[src/rtl/mdu_pkg.sv]
// mdu_pkg: shared encodings and helpers for the HI/LO multiply unit
package mdu_pkg;

    typedef enum logic [1:0] {
        OP_MULT  = 2'b00,
        OP_MULTU = 2'b01,
        OP_MTHI  = 2'b10,
        OP_MTLO  = 2'b11
    } op_e;

    typedef enum logic [1:0] {
        ST_IDLE  = 2'b00,
        ST_START = 2'b01,
        ST_BUSY  = 2'b10
    } state_e;

    localparam int MUL_CYCLES = 32;

    // Turns the signed high word into the unsigned one; the low word is identical for both.
    function automatic logic [31:0] unsigned_hi(input logic [31:0] hi_s, input logic [31:0] a,
                                                input logic [31:0] b);
        return hi_s + (a[31] ? b : 32'd0) + (b[31] ? a : 32'd0);
    endfunction

endpackage

[src/rtl/mult_ctrl_mul.sv]
// mult_ctrl_mul: iterative 32x32 signed shift-add multiplier, one bit per cycle, no reset
module mult_ctrl_mul
    import mdu_pkg::*;
(
    input  logic        clk,
    input  logic        start,
    input  logic [31:0] multiplier,
    input  logic [31:0] multiplicand,
    output logic        ready,
    output logic [63:0] product
);

    logic [32:0] acc_hi;
    logic [31:0] acc_lo;
    logic [31:0] mcand;
    logic [5:0]  cnt;
    logic [32:0] addend;
    logic [32:0] sum;

    assign ready   = (cnt == 6'd0);
    assign product = {acc_hi[31:0], acc_lo};

    // The multiplier's sign bit carries negative weight, so the last step subtracts.
    always_comb begin
        addend = acc_lo[0] ? (cnt == 6'd1 ? -{mcand[31], mcand} : {mcand[31], mcand}) : 33'd0;
        sum    = acc_hi + addend;
    end

    // Load on start while idle, then add-and-shift right once per cycle.
    always_ff @(posedge clk) begin
        if (start && ready) begin
            acc_hi <= 33'd0;
            acc_lo <= multiplier;
            mcand  <= multiplicand;
            cnt    <= 6'(MUL_CYCLES);
        end else if (!ready) begin
            {acc_hi, acc_lo} <= {sum[32], sum, acc_lo[31:1]};
            cnt              <= cnt - 6'd1;
        end
    end

endmodule

[src/rtl/mult_ctrl.sv]
// mult_ctrl: HI/LO unit control -- MULT/MULTU sequencing, MTHI/MTLO writes and MFHI/MFLO reads
module mult_ctrl
    import mdu_pkg::*;
(
    input  logic        clk,
    input  logic        rst_n,
    input  logic        op_valid,
    input  logic [1:0]  op_code,
    input  logic [31:0] rs_val,
    input  logic [31:0] rt_val,
    input  logic        mf_req,
    input  logic        mf_sel,
    output logic [31:0] mf_data,
    output logic        stall,
    output logic        busy
);

    state_e      state, state_nx;
    logic [31:0] hi, lo, a, b;
    logic        uns;
    logic        is_mul;
    logic        mul_start, mul_ready;
    logic [63:0] mul_prod;

    assign is_mul  = (op_code == OP_MULT) || (op_code == OP_MULTU);
    assign busy    = (state != ST_IDLE);
    assign stall   = busy && (op_valid || mf_req);
    assign mf_data = mf_sel ? hi : lo;

    mult_ctrl_mul u_mul (
        .clk          (clk),
        .start        (mul_start),
        .multiplier   (a),
        .multiplicand (b),
        .ready        (mul_ready),
        .product      (mul_prod)
    );

    // Next state: START waits for the multiplier to be free, BUSY waits for its result.
    always_comb begin
        state_nx  = state;
        mul_start = 1'b0;
        case (state)
            ST_IDLE:  state_nx = (op_valid && is_mul) ? ST_START : ST_IDLE;
            ST_START: begin
                mul_start = 1'b1;
                state_nx  = mul_ready ? ST_BUSY : ST_START;
            end
            ST_BUSY:  state_nx = mul_ready ? ST_IDLE : ST_BUSY;
            default:  state_nx = ST_IDLE;
        endcase
    end

    // State, operand latches and HI/LO; ops are only taken in IDLE, results only leave BUSY.
    always_ff @(posedge clk) begin
        if (!rst_n) begin
            state <= ST_IDLE;
            hi    <= 32'd0;
            lo    <= 32'd0;
            a     <= 32'd0;
            b     <= 32'd0;
            uns   <= 1'b0;
        end else begin
            state <= state_nx;
            if (state == ST_IDLE && op_valid) begin
                if (op_code == OP_MTHI) hi <= rs_val;
                if (op_code == OP_MTLO) lo <= rs_val;
                if (is_mul) begin
                    a   <= rs_val;
                    b   <= rt_val;
                    uns <= (op_code == OP_MULTU);
                end
            end
            if (state == ST_BUSY && mul_ready) begin
                hi <= uns ? unsigned_hi(mul_prod[63:32], a, b) : mul_prod[63:32];
                lo <= mul_prod[31:0];
            end
        end
    end

endmodule

[config.mk]
export PLATFORM = asap7
export DESIGN_NAME = mult_ctrl
export DESIGN_NICKNAME = d
export VERILOG_FILES = /design/src/rtl/mdu_pkg.sv /design/src/rtl/mult_ctrl_mul.sv /design/src/rtl/mult_ctrl.sv
export SDC_FILE = /design/constraint.sdc
export NUM_CORES = 1
export LEC_CHECK = 0
export ABC_AREA = 1
export BUFFER_PORTS_ARGS = -buffer_cell BUFx2_ASAP7_75t_R
export CAP_MARGIN = 20
export CORE_UTILIZATION = 50
export CORNER = BC
export DETAILED_ROUTE_END_ITERATION = 8
export GPL_TIMING_DRIVEN = 0
export PLACE_DENSITY = 0.72
export SYNTH_ARGS = -nofsm -noshare
export SYNTH_HDL_FRONTEND = slang
export SYNTH_SLANG_ARGS = --single-unit
[constraint.sdc]
# times in ps, capacitances in fF
create_clock -name clk -period 620 [get_ports clk]
set_input_delay 31 -clock clk [delete_from_list [all_inputs] [get_ports clk]]
set_output_delay 31 -clock clk [all_outputs]
set_load 2 [all_outputs]
==> flow_summary.ini, run 1 <==
[critical_path]
cp_max_fo = 10
crit_required_ps = 674
rr_endpoint = hi[16]
setup.worst_path.class = reg2reg
startpoint = a[31]
rr_startpoint = a[31]
worst_setup_path_start_kind = register
worstPathArrival_ps = 508
reg2reg_slack_ps = 166
end_kind = register
cp-endpoint = hi[16]
rr_worst_depth = 18

[clocking]
ctsHoldBuffers = 104
cts_tree = built
insertion_delay_ps = 65
cts_buffers = 15
cts_htree_levels = 1
cts_buffer_depth = 3
post-cts-setup-buffers = 0
root_buffer = BUFx8
clock_sink_count = 233
cts_resized = 0
clkTransAtPathRegs_ps = 15

[final_layout]
layout.cells.non_filler = 2540
fin_nets = 2471
fin_area_um2 = 282
fillers = 2653
syn2layout_area_growth_pct = 10.1
drive_gt1_share_pct = 31.8
diodes = 0
regArea_um2 = 67.9
multi_input_area_um2 = 168

[grt]
grt_start_max_net_pins = 25
grt_use_total_pct = 12.8
grt_overflow = 0
grt_pass1_vias = 17600
grt_pass1_wl_mm = 9.80

[place]
dpl_cell_area_um2 = 268
port_buffers = 103
gp_congestion = 0.606
pre_cts_slack_ps = 169
dpl.cell_count = 2412
dp_hpwl_mm = 5.36

[worst_hold_path]
hold_start = rs_val[29]
hold_path.class = in2reg

[synth]
synth_largest_area_cell = DFFHQNx1
yosysUniqueCellTypes = 46
avgSynthCellArea_um2 = 0.119
ys_seq_area_share_pct = 26.5
async_flop_share_pct = 0
syn-cell-area_um2 = 256
yosys-top-cells-count = INVx1 (251), NOR2x1 (244), DFFHQNx1 (233)
synth_seq_cells = 233
synth_most_common_cell = INVx1
yosysTopAreaCellShare_pct = 26.5
synth_area_leaders = DFFHQNx1 (27%), NOR2x1 (8.3%), NAND2x1 (7.6%)
synth_ff_type = DFFHQNx1
syn_nets = 2247
synth_cells = 2143
ys_warn_count = 1

[routing]
ant_nets = 0
drt-wirelength-per-cell_um = 2.58
dr.first_iter.drc_count = 436
drc = 0
vias = 19400
wl_mm = 6.56
drt_pass1_iterations = 4
viasPerCell = 7.65

[status]
outcome = complete, no violations

[floorplan]
rows = 83
initial_core_util_pct = 50.6
ios = 105
dieArea_um2 = 606
die_w_um = 24.6
core_um2 = 506
dieHeight_um = 24.6

[sta]
relSlewSlack_pct = 73.8
worst_pin_slew_ps = 83.9
whs_ps = 2.83
fin_tns_setup_ps = 0
fmax_mhz = 2200
hold_violations = 0
timing.final.crit_period_ps = 454
setup_ws_ps = 166
period_share_pct = 73.2
clock_skew_ps = 6.93
drv_slew = 0
setup_violations = 0
rsz0062_at_grt = no

[power]
worst_ir_drop_vdd_mv = 3.48
p_per_area_nw_per_um2 = 10600
leakage_nw = 182

[job]
cap_violations = 0
==> routing by layer <==
layer	GRT usage, %	up-vias	routed length (µm)
M1	-	7467	-
M2	29.7	10700	2450
M3	27.8	1187	3320
M4	1.77	127	594
M5	2.61	2	193
M6	0	0	3
M7	0	-	0
==> critical path, stage by stage (launching register included) <==
cell	delay (ps)
DFFHQNx1	36
BUFx2	22
BUFx2	34
NOR2x1	21
FAx1	45
INVx1	12
NAND2x1	14
FAx1	22
FAx1	33
NOR2x1	15
OA21x2	20
AO21x1	18
AO21x1	23
AO21x1	24
AO21x1	29
AO21x1	22
XNOR2x2	18
AO21x1	18
AOI21x1	9
==> state kept, by name, summed over array words and instances, names as in the netlist, 6 cells and up <==
register	count
b	32
a	32
hi	32
lo	32
u_mul.acc_hi	32
u_mul.mcand	32
u_mul.cnt	6
u_mul.acc_lo	32
==> worst min path at each step <==
| stage | end | slack, ps | depth (start not counted) |
|---|---|---|---|
| final | lo[29] | 3 | 4 |
| after global routing | lo[29] | 0.7 | 4 |
| after detailed placement | u_mul.acc_lo[31] | 37 | 1 |
| after floorplan | u_mul.acc_lo[31] | 35 | 1 |
| after CTS | lo[19] | 0.1 | 4 |
| after global placement | u_mul.acc_lo[31] | 37 | 1 |
==> cell usage in the layout (no fill, tap or decap), drive strengths merged, types with 27 or more instances in the layout <==
master and n:
XNOR2 27, OA21 116, OA211 34, AO32 29, FA 33, AND3 45
XOR2 58, OAI21 107, AO21 216, INV 261, AND2 96, NOR2 263
AOI21 120, AO221 33, NAND3 31, NAND2 242, DFFHQN 233, BUF 338
==> logic make-up (layout without fill, tap and decap cells) <==
group                    count (synthesis)  in the layout  share of synthesized area (%)
buffers and inverters                  370            601                           7.95
AO/OA/AOI/OAI                          699            699                           30.0
AND/OR/NAND/NOR                        719            719                           27.3
flip-flops                             233            233                           26.5
adder cells (fa/ha/maj)                 37             37                           2.84
XOR/XNOR                                85             85                           5.34
==> power by group <==
| part | total (W) | internal, W | switching, W |
|---|---|---|---|
| combinational | 0.00159 | 0.000656 | 0.000939 |
| clock | 0.000449 | 0.000230 | 0.000220 |
| sequential | 0.000950 | 0.000814 | 0.000136 |
==> per-stage QoR <==
step / utilization, % / total power, W
2_1_floorplan: - / 0.00235
3_3_place_gp: 53.0 / 0.00252
3_5_place_dp: 53.0 / 0.00254
4_1_cts: 55.7 / 0.00299
5_1_grt: 55.7 / 0.00308
6_report: 55.7 / 0.00299
==> cell type report <==
cell class,instances,area share (%)
Multi-Input combinational cell,1540,59.5
Sequential cell,233,24.1
Timing Repair Buffer,207,5.35
Inverter,259,4.06
Buffer,111,3.16
Clock buffer,20,1.78
Tap cell,166,1.72
Clock inverter,4,0.326
No activity file was read; power rests on OpenSTA's default activity.
==> run 2, diff against run 1 <==
--- a/config.mk
+++ b/config.mk
@@ -12,7 +12,7 @@
 export CORNER = BC
 export DETAILED_ROUTE_END_ITERATION = 8
 export GPL_TIMING_DRIVEN = 0
-export PLACE_DENSITY = 0.72
+export PLACE_DENSITY = 0.75
 export SYNTH_ARGS = -nofsm -noshare
 export SYNTH_HDL_FRONTEND = slang
 export SYNTH_SLANG_ARGS = --single-unit
==> constraint.sdc (replaced) <==
# times in ps, capacitances in fF
create_clock -name clk -period 417 [get_ports clk]
set_input_delay 20.85 -clock clk [delete_from_list [all_inputs] [get_ports clk]]
set_output_delay 20.85 -clock clk [all_outputs]
set_load 2 [all_outputs]
==> flow_summary.ini, run 2 (synthesized netlist as in run 1, its figures left out) <==
[status]
outcome = complete, no violations

[clocking]
clock_sink_count = 233
root_buffer = BUFx8
cts_tree = built
cts_buffers = 15
insertion_delay_ps = 65
cts_htree_levels = 1
cts_buffer_depth = 3
clkTransAtPathRegs_ps = 14

[power]
worst_ir_drop_vdd_mv = 4.72
leakage_nw = 188
p_per_area_nw_per_um2 = 15700

[routing]
drc = 0
dr.first_iter.drc_count = 373
wl_mm = 6.64
vias = 20000
viasPerCell = 7.63
drt-wirelength-per-cell_um = 2.54
drt_pass1_iterations = 5
ant_nets = 0

[sta]
drv_slew = 0
setup_violations = 0
fmax_mhz = 2470
clock_skew_ps = 7.29
period_share_pct = 97.0
hold_violations = 0
timing.final.crit_period_ps = 404
relSlewSlack_pct = 74.0
worst_pin_slew_ps = 83.3

[place]
port_buffers = 103
gp_congestion = 0.626
dpl.cell_count = 2412
dp_hpwl_mm = 5.35

[critical_path]
rr_worst_depth = 18
worstPathArrival_ps = 457
end_kind = register
max_stage_delay_ps = 41
setup.worst_path.class = reg2reg
worst_setup_path_start_kind = register
slowest_stage = FAx1
rr_endpoint = hi[16]
rr_startpoint = a[31]
crit_family = compound AO/OA/AOI/OAI gates
reg2reg_slack_ps = 13
cp_max_fo = 6
cp.depth = 18
cp_cell_sequence = BUFx6f, BUFx6f, NOR2x1, FAx1, INVx1, NAND2x1, FAx1, FAx1, NOR2x1, OA21x2, AO21x1, AO21x2, AO21x2, AO21x2, AO21x1, XNOR2x2, AO21x1, AOI21x1
crit_required_ps = 470
crit_buf_inv = 3

[worst_hold_path]
min_to = a[31]
min_path_cells = 4
hold_path.class = in2reg
hold_start = rs_val[31]

[floorplan]
core_um2 = 506
die_w_um = 24.6
dieArea_um2 = 606
ios = 105
rows = 83
initial_core_util_pct = 50.6
dieHeight_um = 24.6

[grt]
grt_use_total_pct = 13.0
grt_start_max_net_pins = 26
grt_overflow = 0
grt_pass1_vias = 18300
grt_pass1_wl_mm = 9.97

[final_layout]
drive_gt1_share_pct = 34.0
syn2layout_area_growth_pct = 12.5
postLayoutCoreUtil_pct = 56.9
diodes = 0
layout.cells.non_filler = 2616
final_common_cell = BUFx2
final_cell_mix = BUFx2 (368), INVx1 (251), NOR2x1 (244)
fin_nets = 2547

[job]
cap_violations = 0
run 2: changes by cell type in the layout (fill, tap and decap cells not counted), moves of 2 or more:
cell    before  now
BUFx3        4   17
BUFx6f       2    5
AO21x2       0    3
BUFx4f       4    2
BUFx2      309  368
AO21x1     216  213
INVx3        0    3
run 2: final cells by class:
class / instances / area, µm²
Multi-Input combinational cell: 1540 / 168
Tap cell: 166 / 4.84
Clock buffer: 18 / 5.16
Sequential cell: 233 / 67.9
Timing Repair Buffer: 283 / 20.8
Fill cell: 2638 / 218
Clock inverter: 6 / 0.875
Buffer: 111 / 9.13
Inverter: 259 / 11.4
run 2: through the flow:
| step | worst slack (ps) | power (W) | instance area [µm²] | TNS [ps] | hold WS [ps] |
|---|---|---|---|---|---|
| after global routing | -0.418 | 0.00463 | 288 | -0.752 | 0.0386 |
| after detailed placement | -35.5 | 0.00377 | 268 | -260 | 38.5 |
| after global placement | -31.0 | 0.00374 | 268 | -199 | 38.4 |
| after CTS | 1.72 | 0.00449 | 287 | 0 | 0.0327 |
| final | 12.7 | 0.00451 | 288 | 0 | 2.75 |
| after floorplan | 5.54 | 0.00349 | 256 | 0 | 25.4 |
run 2: worst min-delay path, stage by stage:
cell and delay [ps]:
BUFx2 10, BUFx2 12, BUFx2 14, OA211x2 22
run 2: worst max path at each step:
stage | startpoint | to
after floorplan | a[31] | hi[16]
after global placement | a[31] | hi[16]
after detailed placement | a[31] | hi[16]
after CTS | a[31] | hi[16]
after global routing | a[31] | hi[16]
final | a[31] | hi[16]
run 2: repair_timing:
| item | 4_1_cts | 5_1_grt |
|---|---|---|
| endpoints found under the hold margin | 127 | 0 |
| setup endpoints to repair | 16 | 10 |
| setup buffers | 2 | 11 |
| resized for setup | 6 | 5 |
| pin swaps | 3 | 4 |
| hold buffers | 167 | 0 |
run 2: report_power, final:
| part | internal, W | switching (W) | total (W) |
|---|---|---|---|
| registers | 0.00121 | 0.000204 | 0.00141 |
| clock network | 0.000362 | 0.000334 | 0.000696 |
| logic | 0.000998 | 0.00141 | 0.00240 |
| total | 0.00257 | 0.00194 | 0.00451 |
run 2: layer usage:
| layer | wire length (µm) | GRT usage [%] | vias to the layer above |
|---|---|---|---|
| M1 | - | - | 7616 |
| M2 | 2350 | 29.1 | 10900 |
| M3 | 3380 | 28.2 | 1283 |
| M4 | 641 | 1.95 | 187 |
| M5 | 267 | 3.49 | 2 |
| M6 | 0 | 0 | 0 |
| M7 | 0 | 0 | - |
==> run 3, diff against run 2 <==
--- a/config.mk
+++ b/config.mk
@@ -12,7 +12,9 @@
 export CORNER = BC
 export DETAILED_ROUTE_END_ITERATION = 8
 export GPL_TIMING_DRIVEN = 0
+export MAX_ROUTING_LAYER = M5
 export PLACE_DENSITY = 0.75
+export RECOVER_POWER = 50
 export SYNTH_ARGS = -nofsm -noshare
 export SYNTH_HDL_FRONTEND = slang
 export SYNTH_SLANG_ARGS = --single-unit
==> flow_summary.ini, run 3 (synthesized netlist as in run 1, its figures left out) <==
[grt]
grt_start_max_net_pins = 26
grt_pass1_vias = 18300
grt_overflow = 0
grt_pass1_wl_mm = 9.97
grt_use_total_pct = 16.9

[sta]
worst_pin_slew_ps = 83.8
hold_violations = 0
period_share_pct = 96.9
relSlewSlack_pct = 73.8
fin_tns_setup_ps = 0
setup_ws_ps = 13.0
timing.final.crit_period_ps = 404
drv_slew = 0
clock_skew_ps = 6.67
fmax_mhz = 2470
setup_violations = 0

[power]
p_per_area_nw_per_um2 = 15700
leakage_nw = 188
worst_ir_drop_vdd_mv = 4.72

[status]
outcome = complete, no violations

[critical_path]
worst_setup_path_start_kind = register
worstPathArrival_ps = 459
cp_max_fo = 10
crit_required_ps = 472
end_kind = register
setup.worst_path.class = reg2reg

[routing]
dr.first_iter.drc_count = 402
ant_nets = 0
drt_pass1_iterations = 6
drt-wirelength-per-cell_um = 2.54
viasPerCell = 7.64
m2_length_mm = 2.36
vias = 20000
wl_mm = 6.64
m4_length_um = 635
drc = 0
wl_m3_mm = 3.40
routed.top_layer = M5

[clocking]
clkTransAtPathRegs_ps = 14
insertion_delay_ps = 64
root_buffer = BUFx8
clock_sink_count = 233
cts_htree_levels = 1
cts_buffer_depth = 3
cts_buffers = 15
cts_tree = built

[final_layout]
fin_area_um2 = 288
fin_nets = 2548
drive_gt1_share_pct = 33.9
final_cell_mix = BUFx2 (369), INVx1 (252), NOR2x1 (244)
syn2layout_area_growth_pct = 12.5
final_common_cell = BUFx2
diodes = 0

[place]
gp_congestion = 0.674
port_buffers = 103
pre_cts_slack_ps = -35.6
dpl_cell_area_um2 = 268
dp_hpwl_mm = 5.35

[floorplan]
die_w_um = 24.6
dieHeight_um = 24.6
rows = 83
ios = 105
core_um2 = 506
dieArea_um2 = 606
initial_core_util_pct = 50.6

[job]
cap_violations = 0

[worst_hold_path]
hold_path.class = in2reg
## run 3: cell count changes in the layout (fill, tap and decap cells not counted), sizes merged
cell / delta
BUF: +1
## run 3: timing repair
action	in CTS	in global routing
hold endpoints to repair	127	0
setup buffers	2	11
resized for setup	6	5
pin swaps	3	4
endpoints found under the setup margin	16	10
hold buffers	168	0
## run 3: stage by stage
step | power, W | hold WS (ps) | util (%) | std cells
floorplan | 0.00349 | 25.4 | - | 2143
global placement | 0.00374 | 38.4 | 53.0 | 2412
detailed placement | 0.00377 | 38.5 | 53.0 | 2412
CTS | 0.00449 | 1.26 | 56.7 | 2606
global route | 0.00463 | 0.897 | 56.9 | 2617
finish | 0.00451 | 4.33 | 56.9 | 2617
## run 3: final timing paths
check | start | end | slack [ps] | depth (start not counted)
setup / recovery | a[31] | hi[23] | 13 | 15
hold / removal | rs_val[29] | a[29] | 4 | 4
setup reg to reg | a[31] | hi[23] | 13 | 15
hold reg to reg | u_mul.acc_lo[31] | u_mul.acc_lo[31] | 39 | 1
## run 3: metal layers
| metal | up-vias | global-route usage [%] |
|---|---|---|
| M7 | - | - |
| M6 | 0 | - |
| M5 | 0 | 3.25 |
| M4 | 173 | 1.78 |
| M3 | 1238 | 28.4 |
| M2 | 11000 | 29.3 |
| M1 | 7619 | - |
## run 3: layout make-up
type                       instances  area [µm²]
sequential                       233        67.9
clock buffer                      18        5.16
tap                              166        4.84
multi-input combinational       1540         168
inverter                         259        11.4
clock inverter                     6       0.875
buffer                           111        9.13
timing repair buffer             284        20.9
fill                            2638         218
## run 3: critical path, cell delays in order, from the launching register on
cell and delay, ps:
DFFHQNx1 39, BUFx6f 16, BUFx2 27, NOR2x1 21, FAx1 65, XOR2x2 40, AND3x1 19, INVx1 8
OAI21x1 12, AO21x1 20, AO21x1 20, AO21x1 26, AO21x1 17, XNOR2x2 24, AO21x1 18, AOI21x1 9
## run 3: power by group
group          internal [W]  switching (W)
sequential          0.00121       0.000203
combinational      0.000997        0.00141
clock              0.000362       0.000334
